**src/rtl/bgm_pkg.sv**
```systemverilog
// Shared widths, types and the note-code to tone-divider table for the BGM sequencer.
package bgm_pkg;

   localparam int NOTE_W  = 5;
   localparam int DUR_W   = 4;
   localparam int SCALE_W = 7;
   localparam int ROM_W   = NOTE_W + DUR_W;

   typedef logic [NOTE_W-1:0]  note_t;
   typedef logic [DUR_W-1:0]   dur_t;
   typedef logic [SCALE_W-1:0] scale_t;

   // Song ROM word layout: note code in the upper bits, duration below.
   typedef struct packed {
      note_t note;
      dur_t  dur;
   } rom_word_t;

   // Tone divider code per note code; 0 means silence.
   localparam scale_t SCALE_TABLE [2**NOTE_W] = '{
      7'd0,
      7'd92, 7'd87, 7'd82, 7'd77, 7'd73, 7'd69, 7'd65, 7'd61, 7'd58, 7'd55,
      7'd51, 7'd49, 7'd46, 7'd43, 7'd41, 7'd39, 7'd36, 7'd34, 7'd32, 7'd31,
      7'd29,
      7'd28,
      7'd27, 7'd26, 7'd24, 7'd23,
      7'd0,  7'd0,  7'd0,  7'd0,  7'd0
   };

endpackage

```
**src/rtl/bgm_sequencer_if.sv**
```systemverilog
// Control, song-ROM and tone-generator signals of the BGM sequencer.
// master = system/ROM side, slave = the sequencer itself.
interface bgm_sequencer_if #(
   parameter int ADDR_W = 9
);
   import bgm_pkg::*;

   logic [1:0]        scrnum;
   logic              pause;
   logic              loop_en;
   logic [1:0]        tempo_sel;
   logic [ADDR_W-1:0] rom_addr;
   logic [ROM_W-1:0]  rom_data;
   scale_t            scale;
   logic              note_start;
   logic              done;

   modport master (
      output scrnum, pause, loop_en, tempo_sel, rom_data,
      input  rom_addr, scale, note_start, done
   );

   modport slave (
      input  scrnum, pause, loop_en, tempo_sel, rom_data,
      output rom_addr, scale, note_start, done
   );

endinterface

```
**src/rtl/bgm_note_lut.sv**
```systemverilog
// Combinational note code to tone divider lookup.
module bgm_note_lut
   import bgm_pkg::*;
(
   input  note_t  note_i,
   output scale_t scale_o
);

   assign scale_o = SCALE_TABLE[note_i];

endmodule

```
**src/rtl/bgm_sequencer.sv**
```systemverilog
// Background-music sequencer: steps through an external song ROM at a
// selectable tempo and drives a tone divider code to the tone generator.
module bgm_sequencer
   import bgm_pkg::*;
#(
   parameter int         ADDR_W    = 9,
   parameter int         SONG_LEN  = 460,
   parameter int         TICK_DIV  = 10_000_000,
   parameter logic [3:0] PLAY_MASK = 4'b1010
) (
   input logic            clk,
   input logic            rst,
   bgm_sequencer_if.slave bus
);

   // Largest reload value is TICK_DIV-1.
   localparam int                CNT_W   = $clog2(TICK_DIV);
   localparam logic [ADDR_W-1:0] LAST_PC = ADDR_W'(SONG_LEN - 1);

   logic [ADDR_W-1:0] pc_q, pc_d;
   logic [CNT_W-1:0]  cnt_q, cnt_d;
   dur_t              dur_q, dur_d;
   logic              last_q, last_d;
   logic              done_q, done_d;
   scale_t            scale_q, scale_d;
   logic              note_start_q, note_start_d;

   logic              active;
   logic              tick;
   rom_word_t         rom_word;
   scale_t            lut_scale;
   logic [31:0]       period;
   logic [CNT_W-1:0]  reload;

   assign rom_word = rom_word_t'(bus.rom_data);
   assign active   = PLAY_MASK[bus.scrnum];
   assign tick     = active && !bus.pause && !done_q && (cnt_q == '0);

   bgm_note_lut u_note_lut (
      .note_i  (rom_word.note),
      .scale_o (lut_scale)
   );

   // Counter reload value at the tempo selected right now; guards tempos
   // whose period shrinks to a single cycle.
   always_comb begin
      period = 32'(TICK_DIV) >> bus.tempo_sel;
      reload = (period > 32'd1) ? CNT_W'(period - 32'd1) : '0;
   end

   // Next-state logic: inactivity clears everything, a tick advances the song,
   // otherwise the counter runs down unless paused.
   always_comb begin
      // NOTE: every variable gets its hold value first so no path leaves it unassigned (no latch).
      pc_d         = pc_q;
      cnt_d        = cnt_q;
      dur_d        = dur_q;
      last_d       = last_q;
      done_d       = done_q;
      scale_d      = scale_q;
      note_start_d = 1'b0;

      if (!active) begin
         pc_d    = '0;
         cnt_d   = '0;
         dur_d   = '0;
         last_d  = 1'b0;
         done_d  = 1'b0;
         scale_d = '0;
      end else if (tick) begin
         cnt_d = reload;
         if (dur_q != '0) begin
            dur_d = dur_q - 1'b1;
         end else if (!last_q) begin
            scale_d      = lut_scale;
            dur_d        = rom_word.dur;
            note_start_d = 1'b1;
            // loop_en only matters here, at the load of the final entry.
            if (pc_q < LAST_PC) begin
               pc_d = pc_q + 1'b1;
            end else if (bus.loop_en) begin
               pc_d = '0;
            end else begin
               last_d = 1'b1;
            end
         end else begin
            scale_d = '0;
            done_d  = 1'b1;
         end
      end else if (!bus.pause && (cnt_q != '0)) begin
         cnt_d = cnt_q - 1'b1;
      end
   end

   // State registers with synchronous active-low reset.
   always_ff @(posedge clk) begin
      // NOTE: non-blocking assignments so every register samples pre-edge values.
      if (!rst) begin
         pc_q         <= '0;
         cnt_q        <= '0;
         dur_q        <= '0;
         last_q       <= 1'b0;
         done_q       <= 1'b0;
         scale_q      <= '0;
         note_start_q <= 1'b0;
      end else begin
         pc_q         <= pc_d;
         cnt_q        <= cnt_d;
         dur_q        <= dur_d;
         last_q       <= last_d;
         done_q       <= done_d;
         scale_q      <= scale_d;
         note_start_q <= note_start_d;
      end
   end

   assign bus.rom_addr   = pc_q;
   assign bus.scale      = bus.pause ? '0 : scale_q;
   assign bus.note_start = note_start_q;
   assign bus.done       = done_q;

endmodule

```
**src/flat_wrapper.sv**
```systemverilog
// flat-port wrapper written by rule: the top's interface ports become plain ports
module bgm_sequencer_flat import bgm_pkg::*;
#(
   parameter int         ADDR_W    = 9,
   parameter int         SONG_LEN  = 460,
   parameter int         TICK_DIV  = 10_000_000,
   parameter logic [3:0] PLAY_MASK = 4'b1010
)
  (clk, rst, bus_scrnum, bus_pause, bus_loop_en, bus_tempo_sel, bus_rom_data, bus_rom_addr, bus_scale, bus_note_start, bus_done);
  bgm_sequencer_if #(.ADDR_W(ADDR_W)) bus_i ();
  input logic clk;
  input logic rst;
  input wire logic [$bits(bus_i.scrnum)-1:0] bus_scrnum;
  input wire logic [$bits(bus_i.pause)-1:0] bus_pause;
  input wire logic [$bits(bus_i.loop_en)-1:0] bus_loop_en;
  input wire logic [$bits(bus_i.tempo_sel)-1:0] bus_tempo_sel;
  input wire logic [$bits(bus_i.rom_data)-1:0] bus_rom_data;
  output wire logic [$bits(bus_i.rom_addr)-1:0] bus_rom_addr;
  output wire logic [$bits(bus_i.scale)-1:0] bus_scale;
  output wire logic [$bits(bus_i.note_start)-1:0] bus_note_start;
  output wire logic [$bits(bus_i.done)-1:0] bus_done;
  assign bus_i.scrnum = bus_scrnum;
  assign bus_i.pause = bus_pause;
  assign bus_i.loop_en = bus_loop_en;
  assign bus_i.tempo_sel = bus_tempo_sel;
  assign bus_i.rom_data = bus_rom_data;
  assign bus_rom_addr = bus_i.rom_addr;
  assign bus_scale = bus_i.scale;
  assign bus_note_start = bus_i.note_start;
  assign bus_done = bus_i.done;
  bgm_sequencer #(.ADDR_W(ADDR_W), .SONG_LEN(SONG_LEN), .TICK_DIV(TICK_DIV), .PLAY_MASK(PLAY_MASK)) u_core (.clk(clk), .rst(rst), .bus(bus_i));
endmodule
```
**config.mk**
```make
export PLATFORM = ihp-sg13g2
export DESIGN_NAME = bgm_sequencer_flat
export DESIGN_NICKNAME = d
export VERILOG_FILES = /design/src/rtl/bgm_pkg.sv /design/src/rtl/bgm_sequencer_if.sv /design/src/rtl/bgm_note_lut.sv /design/src/rtl/bgm_sequencer.sv /design/src/flat_wrapper.sv
export SDC_FILE = /design/constraint.sdc
export NUM_CORES = 1
export LEC_CHECK = 0
export BUFFER_PORTS_ARGS = -buffer_cell sg13g2_buf_2
export CAP_MARGIN = 20
export CORE_UTILIZATION = 45
export DETAILED_ROUTE_END_ITERATION = 8
export PLACE_DENSITY_LB_ADDON = 0.25
export SYNTH_ARGS = -nofsm -noshare
export SYNTH_HDL_FRONTEND = slang
export SYNTH_SLANG_ARGS = --single-unit
```
**constraint.sdc**
```tcl
create_clock -name clk -period 4.9 [get_ports clk]
set_clock_uncertainty 0.2 [all_clocks]
set_input_delay 0.98 -clock clk [delete_from_list [all_inputs] [get_ports clk]]
set_output_delay 0.98 -clock clk [all_outputs]
set_load 0.01 [all_outputs]
```
==> impl_table.tex, run 1 <==
\begin{tabular}{lr}
\hline
Metric & Value \\
\hline
\multicolumn{2}{l}{\textbf{STA}} \\
\quad Setup violation total in the final timing report & 0 \\
\quad Final Max Tran Viols & 0 \\
\quad Number of hold-slack violations in the final timing report & 0 \\
\quad Min Clock Period, post-route & 2563 ps \\
\quad Number of max-fanout violations in the final report & 0 \\
\quad Setup ws final & 2337 ps \\
\quad Sum Neg Setup Slack & 0 ps \\
\quad Setup repair after global routing missed its margin & no \\
\quad Headroom to the max-slew limit & 0.8563 \\
\quad Final cycle utilization of the critical path & 0.5230 \\
\quad Max Fclk & between 300 and 400 MHz \\
\quad Worst slew pin tran & 360.3 ps \\
\multicolumn{2}{l}{\textbf{Synth}} \\
\quad Synthesized-area fraction occupied by ao, oa, aoi and oai cells & 0.1711 \\
\quad Number of synthesized register bits & 47 \\
\quad Syn Std Cell Area & 0.005238 mm² \\
\quad Area share of the leading cell type in the synthesized netlist & 0.4396 \\
\quad Unique cell type count in the Yosys netlist & 33 \\
\quad Largest area contributor in the netlist & dfrbpq\_1 \\
\quad Post-Synthesis Mean Instance Area & between 10 and 15 µm² \\
\quad Seq/Total Area, Yosys & 0.4396 \\
\quad Synth top area cells & dfrbpq\_1, o21ai\_1, a21oi\_1, nor2\_1, or4\_1 \\
\quad Synthesized-area fraction occupied by xor and xnor cells & 0.01940 \\
\quad Count of warnings emitted by yosys & 1 \\
\quad Multiplexer area fraction after synthesis & 0.006928 \\
\quad Combinational family with the most area after synthesis & simple AND/OR/NAND/NOR gates \\
\quad Simple logic cell fraction of the synthesized area & 0.3201 \\
\quad Mapped Cells & 360 \\
\multicolumn{2}{l}{\textbf{Clocking}} \\
\quad Post-CTS sizing & 0 \\
\quad CTS tree & done \\
\quad Clock-pin slew on the worst setup and hold paths & about 40 ps \\
\quad H-tree depth & 3 \\
\quad Clk buf depth & 2 \\
\quad Clk Tree Root Cell & buf\_4 \\
\quad Setup repair bufs after CTS & 0 \\
\quad Clk Latency, worst-skew pair & between 200 and 250 ps \\
\quad Sinks on Clock Net & 47 \\
\quad CTS hold repair buffers & 0 \\
\quad Number of buffers created by CTS & 9 \\
\multicolumn{2}{l}{\textbf{Global route}} \\
\quad Global Route Usage Sum & 0.06954 \\
\quad Global-route wire length before repair & around 16000 µm \\
\quad Via count of the first global-routing pass & 2843 \\
\quad Total congestion overflow after global routing & 0 \\
\quad Pin count of the biggest net entering global routing & 9 \\
\quad Antenna violations before repair & 0 \\
\multicolumn{2}{l}{\textbf{Power and ir drop}} \\
\quad Sequential share of power & 0.456 \\
\quad Switch share & 0.3543 \\
\quad Worst IR Drop VDD & $\sim$4100 µV \\
\quad Power per Cell Area & 242.5 mW/mm² \\
\quad Leakage power figure & 348.7 nW \\
\quad Reported net switching power & 0.5153 mW \\
\quad Share of total power in the clock network & 0.104 \\
\quad Internal Dissipation & 0.9385 mW \\
\quad Part of the power in combinational logic & 0.440 \\
\multicolumn{2}{l}{\textbf{Route}} \\
\quad Residual antenna-violating net count after detailed routing & 0 \\
\quad Average wire length per cell after detail routing & between 20 and 25 µm \\
\quad Detailed Routing Iterations Pass 1 & 4 \\
\quad Vias post-DR & around 2700 \\
\quad Post-Route WL & 9758 µm \\
\quad DRC marker count from the first detailed-route iteration & $\sim$130 \\
\quad Post-detailed-route DRC marker count & 0 \\
\quad Post-detailed-route via-to-cell ratio & 6.051 \\
\multicolumn{2}{l}{\textbf{Floorplanning}} \\
\quad Die area & $\sim$0.02 mm² \\
\quad \# IOs & 35 \\
\quad Effective utilization at floorplan & 0.4603 \\
\quad Die outline height & $\sim$140 µm \\
\quad Die boundary width & 142.9 µm \\
\quad Total number of tap cells & 0 \\
\quad Core outline area & approximately 0.011 mm² \\
\quad Number of placement rows & 28 \\
\multicolumn{2}{l}{\textbf{Critical path}} \\
\quad Source of the worst register-to-register timing path & u\_core.cnt\_q[7] \\
\quad Kind of cell adding the most delay to the critical path & buffers and inverters \\
\quad Endpoint of the worst register-to-register path & u\_core.scale\_q[1] \\
\quad Launching element of the worst setup path & bus\_pause \\
\quad Most frequent cell on the critical path & buf\_2 \\
\quad Reg-to-reg setup timing slack & 2770 ps \\
\quad Slowest stage cell on the critical path & buf\_1 \\
\quad Worst Setup Path Type & in -> out \\
\quad Arr. time, crit path & 1380 ps \\
\quad Maximum net fanout on the critical path & 8 \\
\quad Critical Path RT & 3720 ps \\
\quad Crit. End Element & output port \\
\quad Cell depth of the worst flop-to-flop path & 7 \\
\quad List of cells traversed by the critical path & buf\_2, buf\_1, nor2b\_1, buf\_2 \\
\quad Type of element launching the critical path & input port \\
\quad Buffers \& Inverters on Critical Path & 3 \\
\quad Depth of the critical timing path with buffers and inverters included & 4 \\
\quad Worst Setup EP & bus\_scale[6] \\
\quad CP max stage delay & 140 ps \\
\multicolumn{2}{l}{\textbf{Final layout}} \\
\quad Post-synthesis to final-layout area growth & 14.48\% \\
\quad Share of layout cells above drive strength 1 & 0.1091 \\
\quad Filler cells & 699 \\
\quad Layout Nets & between 400 and 500 \\
\quad Commonest cells after routing, fill and taps aside & o21ai\_1, dfrbpq\_1, tiehi \\
\quad ANT cells & 0 \\
\quad Final design utilization & 0.5269 \\
\quad Leading cell type in the layout, fill and taps excluded & o21ai\_1 \\
\multicolumn{2}{l}{\textbf{Flow run}} \\
\quad Max-cap check violation count & 0 \\
\multicolumn{2}{l}{\textbf{Placed design}} \\
\quad Weighted congestion reported at the end of routability-driven placement & 0.5215 \\
\quad Minimum setup slack after placement & 2172 ps \\
\quad IO buf count & 33 \\
\quad DP Wirelength & 7669 µm \\
\multicolumn{2}{l}{\textbf{Outcome}} \\
\quad Outcome & completed \\
\multicolumn{2}{l}{\textbf{Worst hold path}} \\
\quad Type of the tightest min-delay check & reg -> reg \\
\hline
\end{tabular}
==> flip-flops by register name, summed over array words and instances (netlist names) <==
register               flops
u_core.dur_q               4
u_core.bus.done            1
u_core.bus.rom_addr        9
u_core.scale_q             7
u_core.bus.note_start      1
u_core.cnt_q              24
u_core.last_q              1
==> synth_stat cells, drive strengths merged <==
cell	number
a21o	2
nand3b	3
or3	4
nand2b	8
o21ai	48
inv	18
or2	10
and2	7
nor2b	11
and4	1
or4	16
and3	4
mux2	2
nor3	14
a21oi	40
buf	15
nor4	11
tiehi	1
nand3	22
nand4	5
xor2	2
nand2	27
a221oi	2
xnor2	5
dfrbpq	47
a22oi	4
nor2	31
==> cell families (layout without fill, tap and decap cells) <==
kind of cell	Yosys count	count (layout)
compound gates	96	96
xor+xnor	7	7
buf+inv	33	76
flops	47	47
mux	2	2
other cells	1	47
simple gates	174	174
==> metrics by stage <==
stage,cell area [µm²],cells,hold slack (ps),total power [mW]
floorplan,5572,406,64.16,1.168
global placement,5861,439,72.87,1.287
detailed placement,5861,439,77.63,1.295
CTS,5997,449,89.55,1.447
global route,5997,449,102.3,1.546
finish,5997,449,88.70,1.454
==> area by class of cell <==
class	instances	area [µm²]	share of cell area
clock inverter	1	5.443	0.0009077
inverter	18	97.98	0.01634
multi-input combinational	279	2711	0.4520
tie	47	341.1	0.05688
clock buffer	9	130.6	0.02179
sequential	47	2302	0.3840
timing repair buffer	48	408.2	0.06808
==> power by group through the flow <==
stage	clock network, mW	logic, mW	registers [mW]
final	0.151	0.640	0.663
after global routing	0.170	0.706	0.670
after detailed placement	0	0.626	0.669
after CTS	0.156	0.629	0.662
after global placement	0	0.620	0.667
after floorplan	0	0.509	0.659
==> how the worst min path moves through the flow <==
stage	from	to	slack [ps]	cells after the start
3_5_place_dp	u_core.scale_q[2]	u_core.scale_q[2]	80	2
3_3_place_gp	u_core.scale_q[6]	u_core.scale_q[6]	70	2
2_1_floorplan	u_core.scale_q[6]	u_core.scale_q[6]	60	2
6_report	u_core.scale_q[2]	u_core.scale_q[2]	90	2
4_1_cts	u_core.scale_q[2]	u_core.scale_q[2]	90	2
5_1_grt	u_core.scale_q[2]	u_core.scale_q[2]	100	2
==> per-layer routing <==
| layer | wire (µm) | part of all wire | up-vias | global-route usage |
|---|---|---|---|---|
| Metal2 | 5127 | 0.53 | 1193 | 0.1770 |
| Metal3 | 4276 | 0.44 | 75 | 0.1088 |
| Metal1 | - | - | 1449 | - |
| Metal5 | 0 | 0 | - | 0 |
| Metal4 | 354 | 0.036 | 0 | 0 |
==> worst register-to-register path: stages, from the launching register on <==
cell      delay [ps]
dfrbpq_1         230
or4_1            300
or4_2            290
nor3_2           250
nand3_1          370
buf_1            220
nand3_1           80
o21ai_1           50
Power figures use the tool's default switching activity.
==> inputs of run 2 (changes only) <==
--- a/config.mk
+++ b/config.mk
@@ -5,6 +5,7 @@
 export SDC_FILE = /design/constraint.sdc
 export NUM_CORES = 1
 export LEC_CHECK = 0
+export ABC_AREA = 1
 export BUFFER_PORTS_ARGS = -buffer_cell sg13g2_buf_2
 export CAP_MARGIN = 20
 export CORE_UTILIZATION = 45
==> constraint.sdc (replaced) <==
create_clock -name clk -period 2.1 [get_ports clk]
set_clock_uncertainty 0.2 [all_clocks]
set_input_delay 0.42 -clock clk [delete_from_list [all_inputs] [get_ports clk]]
set_output_delay 0.42 -clock clk [all_outputs]
set_load 0.01 [all_outputs]
==> impl_table.tex, run 2 <==
\begin{tabular}{lr}
\hline
Metric & Value \\
\hline
\multicolumn{2}{l}{\textbf{Outcome}} \\
\quad Outcome & finished, violations left \\
\quad Failing checks & setup timing \\
\multicolumn{2}{l}{\textbf{Final layout}} \\
\quad Register name with the most flops & u\_core.cnt\_q \\
\quad ANT cells & 0 \\
\quad Multi-input gate area & 0.002714 mm² \\
\quad Filler cells & about 640 \\
\quad Storage cell area & 0.002308 mm² \\
\quad Flip-flop count of the largest register, all copies and words added & 24 \\
\quad Post-synthesis to final-layout area growth & 33.78\% \\
\quad Share of layout cells above drive strength 1 & 0.2350 \\
\quad Commonest cells after routing, fill and taps aside & buf\_1, tiehi, inv\_1 \\
\quad Layout Nets & 567 \\
\multicolumn{2}{l}{\textbf{Global route}} \\
\quad Global-route wire length before repair & 17050 µm \\
\quad Pin count of the biggest net entering global routing & 9 \\
\quad Total congestion overflow after global routing & 0 \\
\quad Antenna violations before repair & 0 \\
\quad Global Route Usage Sum & 0.07405 \\
\quad Via count of the first global-routing pass & around 3000 \\
\multicolumn{2}{l}{\textbf{Synth}} \\
\quad Post-Synthesis Mean Instance Area & 13.27 µm² \\
\quad Largest area contributor in the netlist & dfrbpq\_1 \\
\quad Simple logic cell fraction of the synthesized area & 0.2655 \\
\quad Mapped Cells & 392 \\
\quad Synthesized-area fraction occupied by xor and xnor cells & 0.03071 \\
\quad Syn Std Cell Area & between 0.005 and 0.006 mm² \\
\quad Seq/Total Area, Yosys & 0.4428 \\
\quad Top post-synthesis cells by count & nand2\_1, a21oi\_1, inv\_1, nor2\_1, dfrbpq\_1 \\
\quad Multiplexer area fraction after synthesis & 0 \\
\quad Combinational family with the most area after synthesis & simple AND/OR/NAND/NOR gates \\
\quad Area share of the leading cell type in the synthesized netlist & 0.4428 \\
\quad Synth top area cells & dfrbpq\_1, a21oi\_1, nand2\_1, o21ai\_1, nor2\_1 \\
\quad Leading register cell type out of synthesis & dfrbpq\_1 \\
\quad Unique cell type count in the Yosys netlist & 26 \\
\quad Count of warnings emitted by yosys & 1 \\
\quad Number of synthesized register bits & 47 \\
\quad Most common cell in the synthesized netlist & nand2\_1 \\
\quad Synthesized-area fraction occupied by ao, oa, aoi and oai cells & 0.1915 \\
\multicolumn{2}{l}{\textbf{Clocking}} \\
\quad Clk Latency, worst-skew pair & 240 ps \\
\quad Clk Tree Root Cell & buf\_4 \\
\quad Sinks on Clock Net & 47 \\
\quad H-tree depth & 3 \\
\quad Number of buffers created by CTS & 9 \\
\quad CTS tree & done \\
\quad Clock-pin slew on the worst setup and hold paths & around 60 ps \\
\quad CTS hold repair buffers & 0 \\
\quad Clk buf depth & 2 \\
\multicolumn{2}{l}{\textbf{Critical path}} \\
\quad Most frequent cell on the critical path & buf\_8 \\
\quad Crit. End Element & flip-flop \\
\quad Buffers \& Inverters on Critical Path & 5 \\
\quad Kind of cell adding the most delay to the critical path & simple AND/OR/NAND/NOR gates \\
\quad Worst Setup Path Type & reg -> reg \\
\quad Arr. time, crit path & 2150 ps \\
\quad Maximum net fanout on the critical path & 4 \\
\quad Type of element launching the critical path & flip-flop \\
\quad List of cells traversed by the critical path & nor2\_2, nand3\_1, nor3\_2, nand4\_1, nor3\_2, nand3\_1, buf\_4, buf\_1, buf\_8, nor4\_2, nand4\_1, nand2\_2, buf\_8, buf\_8, nor2\_1, a22oi\_1, nor2\_1 \\
\quad CP max stage delay & 190 ps \\
\quad Slowest stage cell on the critical path & dfrbpq\_2 \\
\quad Critical Path RT & 2020 ps \\
\multicolumn{2}{l}{\textbf{Placed design}} \\
\quad DP Wirelength & $\sim$7700 µm \\
\quad Minimum setup slack after placement & -151.5 ps \\
\quad IO buf count & 33 \\
\quad Weighted congestion reported at the end of routability-driven placement & roughly 0.50 \\
\multicolumn{2}{l}{\textbf{Floorplanning}} \\
\quad Die boundary width & 142.5 µm \\
\quad Total number of tap cells & 0 \\
\quad \# IOs & 35 \\
\quad Die area & 0.02030 mm² \\
\quad Die outline height & 142.5 µm \\
\quad Core outline area & approximately 0.011 mm² \\
\quad Effective utilization at floorplan & 0.4590 \\
\quad Number of placement rows & 28 \\
\multicolumn{2}{l}{\textbf{STA}} \\
\quad Worst slew pin tran & 229.0 ps \\
\quad Setup ws final & -128.3 ps \\
\quad Number of max-fanout violations in the final report & 0 \\
\quad Minimum hold slack & 101.7 ps \\
\quad Final Max Tran Viols & 0 \\
\quad Number of hold-slack violations in the final timing report & 0 \\
\quad Setup violation total in the final timing report & 45 \\
\quad Headroom to the max-slew limit & 0.9087 \\
\quad Setup repair after global routing missed its margin & yes \\
\quad Min Clock Period, post-route & 2228 ps \\
\quad Max Fclk & $\sim$450 MHz \\
\quad Final cycle utilization of the critical path & 1.061 \\
\quad Sum Neg Setup Slack & -3048 ps \\
\multicolumn{2}{l}{\textbf{Route}} \\
\quad Residual antenna-violating net count after detailed routing & 0 \\
\quad Vias post-DR & 2948 \\
\quad Detailed Routing Iterations Pass 1 & 4 \\
\quad Post-detailed-route DRC marker count & 0 \\
\quad Average wire length per cell after detail routing & around 19 µm \\
\quad DRC marker count from the first detailed-route iteration & 132 \\
\quad Post-detailed-route via-to-cell ratio & 5.370 \\
\quad Post-Route WL & 10300 µm \\
\multicolumn{2}{l}{\textbf{Power and ir drop}} \\
\quad Power per Cell Area & between 300 and 400 mW/mm² \\
\quad Worst IR Drop VDD & 3628 µV \\
\quad Leakage power figure & 301.9 nW \\
\multicolumn{2}{l}{\textbf{Worst hold path}} \\
\quad Type of the tightest min-delay check & reg -> reg \\
\multicolumn{2}{l}{\textbf{Flow run}} \\
\quad Max-cap check violation count & 0 \\
\hline
\end{tabular}
==> run 2: where the power goes <==
part	switching, mW	total [mW]	internal [mW]
sequential	0.0245	1.30	1.28
combinational	0.337	0.656	0.320
clock	0.210	0.370	0.159
total	0.572	2.33	1.75
==> run 2: area by class of cell <==
| cell class | instances | share of cell area |
|---|---|---|
| clock buffer | 9 | 0.01878 |
| timing repair buffer | 112 | 0.1685 |
| sequential | 47 | 0.3318 |
| multi-input combinational | 284 | 0.3902 |
| inverter | 49 | 0.04095 |
| tie | 47 | 0.04903 |
| clock inverter | 1 | 0.0007825 |
==> run 2: logic make-up (layout without fill, tap and decap cells) <==
kind of cell              after synthesis  after routing
buffers and inverters                  60            171
xor gates and xnor gates               11             11
and+or+nand+nor                       167            167
AOI/OAI and AO/OA                     106            106
DFF                                    47             47
other                                   1             47
==> run 2: routing by layer <==
metal / share of wire / routed length (µm) / track usage
Metal4: 0.024 / 251 / 0
Metal5: 0.00039 / 4 / 0
Metal3: 0.40 / 4136 / 0.1130
Metal2: 0.57 / 5906 / 0.1923
==> run 2: worst paths after layout <==
path              depth (start not counted)                end               from  slack (ps)
setup / recovery                         17   u_core.cnt_q[16]    u_core.cnt_q[0]        -130
setup reg to reg                         17   u_core.cnt_q[16]    u_core.cnt_q[0]        -130
hold / removal                            2  u_core.scale_q[4]  u_core.scale_q[4]         100
hold reg to reg                           2  u_core.scale_q[4]  u_core.scale_q[4]         100
==> run 2: per-stage QoR <==
stage / instances / area (µm²) / utilization / power, mW
3_5_place_dp: 511 / 6223 / 0.5493 / 1.777
6_report: 549 / 6956 / 0.6140 / 2.326
3_3_place_gp: 511 / 6223 / 0.5493 / 1.769
4_1_cts: 548 / 6677 / 0.5894 / 2.228
2_1_floorplan: 438 / 5616 / - / 1.634
5_1_grt: 549 / 6956 / 0.6140 / 2.444
==> run 2: timing repair <==
action	CTS	global route
cloned	0	0
endpoints found under the setup margin	45	47
gates resized for setup	24	48
setup buffers	27	5
pin swaps	8	18
==> run 2: worst min-delay path, delay by kind of cell, from the launching register on <==
family	cells	cell delay [ps]
compound gates	1	50
buf+inv	1	50
flops	1	170
==> inputs of run 3 (changes only) <==
--- a/config.mk
+++ b/config.mk
@@ -5,10 +5,10 @@
 export SDC_FILE = /design/constraint.sdc
 export NUM_CORES = 1
 export LEC_CHECK = 0
-export ABC_AREA = 1
 export BUFFER_PORTS_ARGS = -buffer_cell sg13g2_buf_2
 export CAP_MARGIN = 20
 export CORE_UTILIZATION = 45
+export CTS_CLUSTER_DIAMETER = 120
 export DETAILED_ROUTE_END_ITERATION = 8
 export PLACE_DENSITY_LB_ADDON = 0.25
 export SYNTH_ARGS = -nofsm -noshare
==> impl_table.tex, run 3 (synthesized netlist as in run 1, its figures left out) <==
\begin{tabular}{lr}
\hline
Metric & Value \\
\hline
\multicolumn{2}{l}{\textbf{Outcome}} \\
\quad Outcome & completed \\
\multicolumn{2}{l}{\textbf{Floorplanning}} \\
\quad Die outline height & 142.9 µm \\
\quad Number of placement rows & 28 \\
\quad Die boundary width & between 100 and 150 µm \\
\quad Effective utilization at floorplan & 0.4603 \\
\quad Total number of tap cells & 0 \\
\quad \# IOs & 35 \\
\quad Core outline area & 0.01138 mm² \\
\quad Die area & between 0.02 and 0.025 mm² \\
\multicolumn{2}{l}{\textbf{Placed design}} \\
\quad DP Wirelength & 7561 µm \\
\quad Weighted congestion reported at the end of routability-driven placement & 0.5187 \\
\quad IO buf count & 33 \\
\quad Cell area after placement & 0.005890 mm² \\
\multicolumn{2}{l}{\textbf{Clocking}} \\
\quad Post-CTS sizing & 0 \\
\quad H-tree depth & 3 \\
\quad CTS tree & done \\
\quad CTS hold repair buffers & 0 \\
\quad Clk Tree Root Cell & buf\_4 \\
\quad Clk Latency, worst-skew pair & 230 ps \\
\quad Sinks on Clock Net & 47 \\
\quad Clk buf depth & 2 \\
\quad Setup repair bufs after CTS & 0 \\
\quad Number of buffers created by CTS & 9 \\
\quad Clock-pin slew on the worst setup and hold paths & 50 ps \\
\multicolumn{2}{l}{\textbf{STA}} \\
\quad Final cycle utilization of the critical path & 0.9007 \\
\quad Number of max-fanout violations in the final report & 0 \\
\quad Final Max Tran Viols & 0 \\
\quad Worst slew pin tran & 390.1 ps \\
\quad Setup repair after global routing missed its margin & no \\
\quad Max Fclk & 528.7 MHz \\
\quad Sum Neg Setup Slack & 0 ps \\
\quad Headroom to the max-slew limit & 0.8444 \\
\quad Min Clock Period, post-route & 1892 ps \\
\quad Setup violation total in the final timing report & 0 \\
\quad Number of hold-slack violations in the final timing report & 0 \\
\multicolumn{2}{l}{\textbf{Global route}} \\
\quad Global-route wire length before repair & 15670 µm \\
\quad Total congestion overflow after global routing & 0 \\
\quad Pin count of the biggest net entering global routing & 9 \\
\quad Antenna violations before repair & 0 \\
\quad Via count of the first global-routing pass & approximately 2700 \\
\quad Global Route Usage Sum & 0.06749 \\
\multicolumn{2}{l}{\textbf{Flow run}} \\
\quad Max-cap check violation count & 0 \\
\multicolumn{2}{l}{\textbf{Route}} \\
\quad Average wire length per cell after detail routing & 21.29 µm \\
\quad DRC marker count from the first detailed-route iteration & 182 \\
\quad Post-Route WL & 9646 µm \\
\quad Vias post-DR & 2735 \\
\quad Residual antenna-violating net count after detailed routing & 0 \\
\quad Detailed Routing Iterations Pass 1 & 4 \\
\quad Post-detailed-route via-to-cell ratio & 6.038 \\
\quad Post-detailed-route DRC marker count & 0 \\
\multicolumn{2}{l}{\textbf{Power and ir drop}} \\
\quad Leakage power figure & approximately 350 nW \\
\quad Worst IR Drop VDD & 7157 µV \\
\quad Sequential share of power & 0.451 \\
\quad Part of the power in combinational logic & 0.448 \\
\quad Reported net switching power & 1.224 mW \\
\quad Power per Cell Area & between 500 and 600 mW/mm² \\
\quad Switch share & 0.3569 \\
\quad Share of total power in the clock network & 0.101 \\
\quad Internal Dissipation & 2.206 mW \\
\multicolumn{2}{l}{\textbf{Final layout}} \\
\quad Layout Nets & 471 \\
\quad ANT cells & 0 \\
\quad Commonest cells after routing, fill and taps aside & o21ai\_1, dfrbpq\_1, tiehi \\
\quad Filler cells & 688 \\
\quad Register name with the most flops & u\_core.cnt\_q \\
\quad Finished layout cell area & 0.006026 mm² \\
\quad Flip-flop count of the largest register, all copies and words added & 24 \\
\quad Share of layout cells above drive strength 1 & 0.1082 \\
\quad Post-synthesis to final-layout area growth & 15.03\% \\
\quad Leading cell type in the layout, fill and taps excluded & o21ai\_1 \\
\multicolumn{2}{l}{\textbf{Critical path}} \\
\quad Maximum net fanout on the critical path & 7 \\
\quad Crit. End Element & flip-flop \\
\quad Type of element launching the critical path & flip-flop \\
\quad Slowest stage cell on the critical path & nor4\_1 \\
\quad List of cells traversed by the critical path & or4\_1, or4\_2, nor4\_1, o21ai\_1, a22oi\_1, nor2\_1 \\
\quad Worst Setup Path Type & reg -> reg \\
\quad CP max stage delay & roughly 350 ps \\
\quad Critical Path RT & 2020 ps \\
\quad Arr. time, crit path & roughly 1800 ps \\
\multicolumn{2}{l}{\textbf{Worst hold path}} \\
\quad Type of the tightest min-delay check & reg -> reg \\
\hline
\end{tabular}
==> run 3: changes by cell type in the layout (fill, tap and decap cells not counted), sizes merged, moves of 4 or more <==
cell    previous run  this run
or4                0        16
nand2b             4         8
a21oi             56        40
nor2              51        31
o21ai             40        48
or3                0         4
and2               0         7
nor3               8        14
nand2             62        27
nor4               1        11
inv               50        19
xnor2             10         5
buf              121        61
or2                0        10
==> run 3: worst max-delay path, delay by kind of cell (launching register included) <==
kind / cells / cell delay [ps]
and+or+nand+nor: 4 / 980
DFF: 1 / 240
AOI/OAI and AO/OA: 2 / 360
==> run 3: layer usage <==
layer,vias up,global-route usage,wire [µm]
Metal1,1459,-,-
Metal2,1219,0.1731,5068
Metal3,57,0.1043,4260
Metal4,0,0.0004561,318
Metal5,-,0,0
==> run 3: power groups by stage <==
| stage | sequential (mW) | combinational (mW) | clock (mW) |
|---|---|---|---|
| 2_1_floorplan | 1.54 | 1.19 | 0 |
| 3_3_place_gp | 1.56 | 1.48 | 0 |
| 3_5_place_dp | 1.56 | 1.50 | 0 |
| 4_1_cts | 1.55 | 1.51 | 0.365 |
| 5_1_grt | 1.56 | 1.71 | 0.403 |
| 6_report | 1.55 | 1.54 | 0.346 |
==> run 3: cell type report <==
type	count	area (µm²)	area share
multi-input combinational	279	2711	0.4499
clock buffer	9	130.6	0.02168
sequential	47	2302	0.3821
timing repair buffer	52	437.3	0.07257
inverter	18	97.98	0.01626
clock inverter	1	5.443	0.0009033
tie	47	341.1	0.05661
==> run 3: path summary, 6_finish.rpt <==
check,to,slack [ps],startpoint,cells after the start
worst max register to register,u_core.bus.rom_addr[0],210,u_core.cnt_q[7],6
worst max-delay path,u_core.bus.rom_addr[0],210,u_core.cnt_q[7],6
worst min register to register,u_core.scale_q[6],90,u_core.scale_q[6],2
worst min-delay path,u_core.scale_q[6],90,u_core.scale_q[6],2
==> run 3: per-stage QoR <==
stage	power [mW]	util	hold WS (ps)	cells	setup slack (ps)
2_1_floorplan	2.725	-	64.16	406	501.9
3_3_place_gp	3.040	0.5175	72.94	443	140.7
3_5_place_dp	3.059	0.5175	78.36	443	133.9
4_1_cts	3.418	0.5295	91.22	453	217.0
5_1_grt	3.673	0.5295	106.5	453	59.37
6_report	3.431	0.5295	88.30	453	208.5
